===== config.mk =====
export PLATFORM = asap7
export DESIGN_NAME = mlu_seq
export DESIGN_NICKNAME = d
export VERILOG_FILES = /design/src/rtl/mlu_seq.sv
export SDC_FILE = /design/constraint.sdc
export NUM_CORES = 1
export LEC_CHECK = 0
export ABC_CLOCK_PERIOD_IN_PS = 663
export BUFFER_PORTS_ARGS = -buffer_cell BUFx2_ASAP7_75t_R
export CORE_UTILIZATION = 46
export CORNER = BC
export DETAILED_ROUTE_END_ITERATION = 8
export GPL_ROUTABILITY_DRIVEN = 0
export PLACE_DENSITY = 0.69
export SLEW_MARGIN = 5
export SYNTH_ARGS = -nofsm -noshare
export SYNTH_HDL_FRONTEND = slang
export SYNTH_SLANG_ARGS = --single-unit

===== constraint.sdc =====
# times in ps, capacitances in fF
create_clock -name CLK -period 663 [get_ports CLK]
set_clock_uncertainty 20 [all_clocks]
set_input_delay 33.15 -clock CLK [delete_from_list [all_inputs] [get_ports CLK]]
set_output_delay 33.15 -clock CLK [all_outputs]
set_load 2 [all_outputs]

===== src/rtl/mlu_seq.sv =====
// mlu_seq: nibble-serial MLU sequencer.
// Runs one WIDTH-bit MLU operation through a single shared 4-bit combinational
// slice, one nibble per cycle, LSB first, rippling the carry between nibbles
// from the slice's generate/propagate outputs.
//
// Ports:
//   CLK, N_RST        clock (rising edge), asynchronous active-low reset
//   START, OP, A, B   request, 3-bit opcode and operands (sampled on accept)
//   N_BOOTED          1 while slice memory is not yet loaded; blocks START
//   SLICE_A/B/OP/C_IN registered drive into the shared slice
//   SLICE_OUT         slice result: [3:0] sum, [4] prop, [5] gen, [6] zero
//   BUSY              high while nibbles are in flight
//   DONE              one-cycle pulse, results valid from this cycle
//   RESULT, C_OUT, ZERO, OVF  assembled result and flags, held until next accept
//
// Opcode encoding: 0 ADD, 1 SUB, 2 AND, 3 OR, 4 XOR, 5 NOT, 6 NOP0, 7 NOP1.
module mlu_seq #(
  parameter int unsigned WIDTH = 32
) (
  input  logic             CLK,
  input  logic             N_RST,
  input  logic             START,
  input  logic [2:0]       OP,
  input  logic [WIDTH-1:0] A,
  input  logic [WIDTH-1:0] B,
  input  logic             N_BOOTED,
  output logic [3:0]       SLICE_A,
  output logic [3:0]       SLICE_B,
  output logic [2:0]       SLICE_OP,
  output logic             SLICE_C_IN,
  input  logic [7:0]       SLICE_OUT,
  output logic             BUSY,
  output logic             DONE,
  output logic [WIDTH-1:0] RESULT,
  output logic             C_OUT,
  output logic             ZERO,
  output logic             OVF
);

  localparam int unsigned NIBBLES = WIDTH / 4;
  localparam int unsigned IDX_W   = $clog2(NIBBLES);

  localparam logic [2:0] MLU_ADD = 3'd0;
  localparam logic [2:0] MLU_SUB = 3'd1;

  typedef enum logic [1:0] {
    S_IDLE,
    S_RUN,
    S_DONE
  } state_t;

  state_t           state;
  logic [IDX_W-1:0] idx;
  logic [IDX_W-1:0] idx_nx;
  logic [WIDTH-1:0] a_lat;
  logic [WIDTH-1:0] b_lat;
  logic             zero_acc;

  logic accept;
  logic is_arith;
  logic last;
  logic carry_nx;
  logic bx_msb;
  logic ovf_nx;
  logic unused_slice_bit;

  // SLICE_OP doubles as the latched opcode and SLICE_C_IN as the carry register.
  assign accept   = START && !N_BOOTED && (state != S_RUN);
  assign is_arith = (SLICE_OP == MLU_ADD) || (SLICE_OP == MLU_SUB);
  assign last     = (idx == IDX_W'(NIBBLES - 1));
  assign idx_nx   = idx + 1'b1;
  assign carry_nx = SLICE_OUT[5] | (SLICE_OUT[4] & SLICE_C_IN);

  // Subtraction adds ~B, so the effective B sign is inverted for SUB.
  assign bx_msb = b_lat[WIDTH-1] ^ (SLICE_OP == MLU_SUB);
  assign ovf_nx = is_arith && (a_lat[WIDTH-1] == bx_msb) &&
                  (SLICE_OUT[3] != a_lat[WIDTH-1]);

  assign unused_slice_bit = SLICE_OUT[7];

  always_ff @(posedge CLK or negedge N_RST) begin
    if (!N_RST) begin
      state      <= S_IDLE;
      idx        <= '0;
      a_lat      <= '0;
      b_lat      <= '0;
      zero_acc   <= 1'b0;
      SLICE_A    <= '0;
      SLICE_B    <= '0;
      SLICE_OP   <= '0;
      SLICE_C_IN <= 1'b0;
      BUSY       <= 1'b0;
      DONE       <= 1'b0;
      RESULT     <= '0;
      C_OUT      <= 1'b0;
      ZERO       <= 1'b0;
      OVF        <= 1'b0;
    end else begin
      case (state)
        S_RUN: begin
          RESULT[{idx, 2'b00} +: 4] <= SLICE_OUT[3:0];
          SLICE_C_IN                <= carry_nx;
          zero_acc                  <= zero_acc & SLICE_OUT[6];
          if (last) begin
            state <= S_DONE;
            BUSY  <= 1'b0;
            DONE  <= 1'b1;
            C_OUT <= is_arith & carry_nx;
            ZERO  <= zero_acc & SLICE_OUT[6];
            OVF   <= ovf_nx;
          end else begin
            // Present the next nibble; on the last one the slice inputs hold.
            idx     <= idx_nx;
            SLICE_A <= a_lat[{idx_nx, 2'b00} +: 4];
            SLICE_B <= b_lat[{idx_nx, 2'b00} +: 4];
          end
        end
        default: begin
          // IDLE and DONE both accept, giving back-to-back operation.
          state <= S_IDLE;
          DONE  <= 1'b0;
          if (accept) begin
            state      <= S_RUN;
            BUSY       <= 1'b1;
            a_lat      <= A;
            b_lat      <= B;
            idx        <= '0;
            zero_acc   <= 1'b1;
            SLICE_A    <= A[3:0];
            SLICE_B    <= B[3:0];
            SLICE_OP   <= OP;
            SLICE_C_IN <= (OP == MLU_SUB);
            RESULT     <= '0;
            C_OUT      <= 1'b0;
            ZERO       <= 1'b0;
            OVF        <= 1'b0;
          end
        end
      endcase
    end
  end

endmodule


==> qor.csv, run 1 <==
stage,metric,value,unit
routing,viasPerCell,6.22,
synthesis,async_flop_share,100,%
sta,slew_violations,0,
global_route,track_usage,10.3,%
critical_path,arrival,370,ps
critical_path,critPathMaxFanout,25,
final_layout,stdcell_area,123,um^2
sta,hold-worst-slack,-8.60,ps
placement,dpl_cell_area,99.5,um^2
critical_path,critPathRequiredTime,698,ps
sta,slew_headroom,24.8,%
clock_network,root_buffer,BUFx4,
synthesis,syn_area,85.5,um^2
clock_network,clk_pin_slew,10,ps
floorplan,core_area,183,um^2
sta,min_period_over_period,50.6,%
routing,drc_errors,0,
routing,vias,7262,
critical_path,cp-start-kind,flop,
clock_network,cts_buffers,17,
synthesis,synth-main-ff-cell,DFFASRHQNx1,
synthesis,synth_cell_types,32,
sta,fin_setup_tns,0,ps
critical_path,cp-end-kind,flop,
sta,rsz0062_at_grt,false,
global_route,grt_start_max_net_pins,74,
pwr,ir_worst_vdd,3870,uV
floorplan,initial_core_util,46.7,%
sta,worstMarginPinSlew,241,ps
synthesis,ys_seq_area_share,52.3,%
pwr,power,1700,uW
final_layout,fin_util,67.2,%
synthesis,netlist_instances,589,
synthesis,yosys_warnings,1,
final_layout,final_nets,1134,
placement,port_buffers,126,
clock_network,cts_tree,built,
clock_network,clk-insertion-delay-late,61,ps
pwr,p_per_area,13800,nW/um^2
routing,routed_wl,2090,um
clock_network,ctsResizeCount,0,
flow_run,drv_cap,0,
final_layout,diodes,0,
routing,ant_nets,0,
global_route,grt_pass1_wl,3230,um
sta,maxClockFrequency,2980,MHz
clock_network,cts.sinks,118,
synthesis,synth_seq_cells,118,
outcome,failed_checks,negative hold slack,
pwr,p_leak,0.0597,uW
final_layout,drive_gt1_share,46.2,%
final_layout,syn_to_final_growth,43.9,%
sta,finalHoldViolCount,9,
routing,drtIter0Drc,171,
routing,wire_per_inst,1.79,um
critical_path,crit_type,flop to flop,
sta,fin_crit,336,ps
worst_hold_path,hp-class,input port to async pin,
floorplan,pin_count,128,
floorplan,die_w,15.6,um
placement,dp_hpwl,1250,um
final_layout,fillers,900,
floorplan,fp.dieH,15.6,um
global_route,grt_pass1_vias,6757,
clock_network,cts_htree_levels,4,
sta,setup_violations,0,
global_route,grt_remaining_overflow,0,
floorplan,rows,50,
outcome,status,"complete, but fails checks",
clock_network,clk_path_buf_depth,2,
routing,first_pass_iters,4,
floorplan,dieArea,244,um^2
synthesis,avgSynthCellArea,0.145,um^2
[Yosys cell counts, drive strengths merged, types with 3 or more instances]
master	count	area [um^2]
OR3	13	1.14
OA21	24	2.45
OA211	14	1.63
AO222	6	1.05
AND3	18	1.57
AND2	24	2.10
INV	80	3.66
OR4	5	0.510
AO21	107	9.37
NAND2	23	2.07
DFFASRHQN	118	44.7
AO221	3	0.437
BUF	42	3.62
NOR2	54	4.72
OR2	13	1.14
AND4	5	0.510
OAI21	29	3.38
[cell families after synthesis]
group | synth area share, %
AO/OA/AOI/OAI | 22.1
buffers and inverters | 8.51
other | 0.0512
AND/OR/NAND/NOR | 16.7
XOR/XNOR | 0.375
flip-flops | 52.3
[registers in the layout (all words and copies together), names as in the netlist]
signal	flops
idx	3
ZERO	1
SLICE_A	4
b_lat	32
C_OUT	1
state	1
a_lat	32
BUSY	1
SLICE_B	4
OVF	1
SLICE_C_IN	1
zero_acc	1
DONE	1
RESULT	32
SLICE_OP	3
[power breakdown]
part	total [uW]	internal [uW]	switching (uW)
Combinational	789	433	355
Sequential	561	447	113
Clock	348	236	112
[worst paths after layout]
check / startpoint / depth (start not counted) / to / slack [ps]
min: N_RST / 3 / SLICE_B[1] / -9
min in group CLK: B[12] / 5 / b_lat[12] / 1
max reg2reg: idx[0] / 5 / SLICE_B[2] / 327
max: idx[0] / 5 / SLICE_B[2] / 327
max in group asynchronous: N_RST / 3 / a_lat[4] / 561
min reg2reg: SLICE_B[3] / 1 / SLICE_B[3] / 20
[stage by stage]
step                cells  worst slack (ps)
floorplan             706               444
global placement      894               335
detailed placement    894               338
CTS                  1112               335
global route         1168               321
finish               1168               327
[area by class of cell]
| cell class | instances | area, um^2 | share of cell area (%) |
|---|---|---|---|
| Clock buffer | 29 | 5.61 | 4.56 |
| Clock inverter | 3 | 0.248 | 0.202 |
| Inverter | 80 | 3.66 | 2.98 |
| Multi-Input combinational cell | 348 | 33.4 | 27.2 |
| Sequential cell | 118 | 44.7 | 36.4 |
| Tap cell | 100 | 2.92 | 2.37 |
| Tie cell | 118 | 5.16 | 4.20 |
| Timing Repair Buffer | 372 | 27.3 | 22.2 |
[per-layer routing]
layer	vias up	share of wire, %	track usage (%)	routed length (um)
M4	78	9.3	3.08	195
M2	3932	35	22.2	730
M6	0	0	0	0
M5	0	2.9	2.93	60
M1	2759	-	-	-
M3	493	53	21.9	1100
M7	-	0	0	0
[cells in the final DEF (no fill, tap or decap)]
cell	instances
AND4x1	5
AO21x2	1
NAND2x2	1
BUFx6f	1
AND3x1	18
INVx6	1
XNOR2x2	2
OR5x1	2
NOR2x1	54
AO21x1	106
OR2x2	13
BUFx12	6
AO221x1	3
AND2x2	24
INVx2	1
BUFx2	369
OAI21x1	29
AND5x1	2
INVx1	76
OA21x2	24
INVx3	2
OR4x1	5
TIEHIx1	118
AOI22x1	2
BUFx3	4
AOI21x1	2
DFFASRHQNx1	118
AO222x2	6
BUFx8	4
OR3x1	13
OA211x2	14
NAND2x1	22
BUFx4	1
BUFx10	16
INVx4	3
[timing repair]
item | CTS | global route
hold endpoints to repair | 160 | 67
endpoints found under the setup margin | 0 | 0
setup buffers | 0 | 0
hold buffers | 186 | 56
[critical path: stages (launching register included)]
cell and delay [ps]:
DFFASRHQNx1 100, INVx1 77, OA211x2 57, AO21x1 20, AO222x2 31, OA21x2 17
Power figures use the tool's default switching activity.
==> run 2: changes to the inputs <==
--- a/config.mk
+++ b/config.mk
@@ -5,7 +5,7 @@
 export SDC_FILE = /design/constraint.sdc
 export NUM_CORES = 1
 export LEC_CHECK = 0
-export ABC_CLOCK_PERIOD_IN_PS = 663
+export ABC_CLOCK_PERIOD_IN_PS = 330
 export BUFFER_PORTS_ARGS = -buffer_cell BUFx2_ASAP7_75t_R
 export CORE_UTILIZATION = 46
 export CORNER = BC
==> constraint.sdc (replaced) <==
# times in ps, capacitances in fF
create_clock -name CLK -period 330 [get_ports CLK]
set_clock_uncertainty 20 [all_clocks]
set_input_delay 16.5 -clock CLK [delete_from_list [all_inputs] [get_ports CLK]]
set_output_delay 16.5 -clock CLK [all_outputs]
set_load 2 [all_outputs]
==> run 2 against run 1 <==
  * Via count grew 9.4%
  * Wire length grew 8.7%
  * Critical endpoint is now SLICE_A[3]
  * Fmax increased by 19%
  * First-iteration DRC count rose by 40%
  * Combinational power increased by 120%
  * The run now ends clean
  * Worst setup slack worse by 280 ps
  * Clock-buffer cell count down 3
  * Sequential share of layout area fell by 2.6 points
  * Utilization is 5.1 points higher
  * Sequential power is 96% higher
  * Largest power group unchanged
  * Worst hold slack improved by 11 ps
  * Die area did not move
==> qor.csv, run 2 (synthesis results as in run 1) <==
stage,metric,value,unit,change
outcome,status,completed,,
sta,fin_setup_tns,0,ps,unchanged
sta,rsz0062_at_grt,false,,
routing,wl_m4,240,um,+23%
critical_path,cp_num_buf_inv,2,,+1
placement,port_buffers,126,,unchanged
routing,vias,7942,,+9.4%
sta,worstMarginPinSlew,151,ps,-90.1 ps
critical_path,arrival,309,ps,-62 ps
routing,dr_wl_m3,1220,um,+11%
sta,finalHoldViolCount,0,,-9
global_route,track_usage,9.86,%,-0.41 points
floorplan,dieArea,244,um^2,unchanged
critical_path,crit_chain,BUFx3 > AND2x2 > AO21x1 > AND3x1 > OR5x1 > AOI22x1 > BUFx2,,
sta,maxClockFrequency,3540,MHz,+19%
critical_path,r2r_start,idx[1],,
final_layout,drive_gt1_share,52.2,%,+6.0 points
floorplan,initial_core_util,46.7,%,unchanged
floorplan,rows,50,,unchanged
final_layout,syn_to_final_growth,54.8,%,
clock_network,cts_buffers,17,,unchanged
final_layout,final_common_cell,BUFx2,,
routing,routed_wl,2270,um,+8.7%
clock_network,clk_pin_slew,10,ps,about the same
floorplan,pin_count,128,,unchanged
floorplan,die_w,15.6,um,unchanged
pwr,power,3440,uW,+100%
clock_network,cts_setup_buffers,0,,unchanged
placement,dpl_cell_area,99.9,um^2,+0.47%
routing,wire_per_inst,1.74,um,-2.6%
global_route,grt_pass1_wl,3140,um,-2.8%
final_layout,final_nets,1269,,+12%
critical_path,worst_path_largest_cell_delay,62,ps,-38 ps
global_route,grt_start_max_net_pins,53,,-28%
final_layout,layout_common_cells,"BUFx2 (502), DFFASRHQNx1 (118), TIEHIx1 (118)",,
routing,wl_m2,728,um,-0.27%
final_layout,stdcell_area,132,um^2,+7.5%
routing,ant_nets,0,,unchanged
final_layout,finalNonFillerCells,1303,,+12%
placement,placed_cells_incl_taps,898,,+0.45%
pwr,p_per_area,26000,nW/um^2,+88%
floorplan,core_area,183,um^2,unchanged
critical_path,crit_path_top_delay_cell,DFFASRHQNx1,,
global_route,grt_pass1_vias,6615,,-2.1%
global_route,grt_remaining_overflow,0,,unchanged
critical_path,critPathRequiredTime,357,ps,-341 ps
sta,slew_headroom,52.9,%,+28 points
clock_network,cts_tree,built,,
routing,drc_errors,0,,unchanged
critical_path,cp-end-kind,flop,,
critical_path,crit_type,flop to flop,,
final_layout,fin_util,72.3,%,+5.1 points
critical_path,cp-startpoint,idx[1],,
sta,slew_violations,0,,unchanged
pwr,ir_worst_vdd,6900,uV,+78%
flow_run,drv_cap,0,,unchanged
sta,min_period_over_period,85.5,%,+35 points
clock_network,cts_htree_levels,4,,unchanged
clock_network,clk-insertion-delay-late,62,ps,about the same
clock_network,cts.sinks,118,,unchanged
placement,dp_hpwl,1260,um,+1.3%
clock_network,root_buffer,BUFx4,,
sta,fin_crit,282,ps,-53.3 ps
routing,viasPerCell,6.10,,-2.0%
pwr,p_leak,0.0653,uW,+9.3%
floorplan,fp.dieH,15.6,um,unchanged
routing,drtIter0Drc,239,,+40%
worst_hold_path,hp-class,input port to async pin,,
final_layout,reg.largest.list,"RESULT: 32 flops, a_lat: 32 flops, b_lat: 32 flops",,
critical_path,critPathMaxFanout,46,,+84%
final_layout,diodes,0,,unchanged
sta,setup_violations,0,,unchanged
clock_network,clk_path_buf_depth,2,,unchanged
critical_path,path_delay_family,simple AND/OR/NAND/NOR gates,,
routing,first_pass_iters,4,,unchanged
critical_path,cp-start-kind,flop,,
-- run 2: worst paths after layout --
check,to,slack (ps),cells past startpoint
worst min-delay path,RESULT[27],2,6
worst max-delay path,SLICE_A[3],48,7
worst max register to register,SLICE_A[3],48,7
max in group asynchronous,SLICE_OP[0],236,6
min in group CLK,b_lat[4],5,7
worst min register to register,ZERO,29,2
-- run 2: per-stage QoR --
step | hold slack [ps] | setup slack (ps)
after global routing | 2.21 | 36.6
after CTS | -40.9 | 52.3
after global placement | 8.84 | 57.6
after floorplan | -20.4 | 111
final | 2.06 | 47.8
after detailed placement | 7.61 | 54.4
-- run 2: where the power goes --
part	leakage [uW]	switching [uW]	internal [uW]	total (uW)
logic	0.0473	775	946	1720
clock network	0.00462	225	392	618
registers	0.0133	201	898	1100
-- run 2: worst reg2reg max path: cells and delay by family, from the launching register on --
kind | cells | stage delay, ps
flops | 1 | 62
buf+inv | 2 | 64
compound gates | 2 | 28
simple gates | 3 | 93
-- run 2: final cells by class --
cell class	instances	area [um^2]
Tie cell	118	5.16
Fill cell	824	50.7
Tap cell	100	2.92
Clock buffer	26	4.65
Timing Repair Buffer	507	37.3
Clock inverter	6	0.467
Sequential cell	118	44.7
Multi-Input combinational cell	348	33.4
Inverter	80	3.66
-- run 2: per-layer routing --
layer / part of all wire (%) / track usage [%] / vias up
M6: 0 / 0 / 0
M3: 54 / 20.1 / 536
M5: 3.4 / 2.73 / 0
M7: 0 / 0 / -
M2: 32 / 22.3 / 4286
M1: - / - / 3029
M4: 11 / 3.14 / 91
-- run 2: repair_timing --
item,4_1_cts,5_1_grt
endpoints found under the hold margin,182,97
hold buffers,187,186
resized for setup,0,0
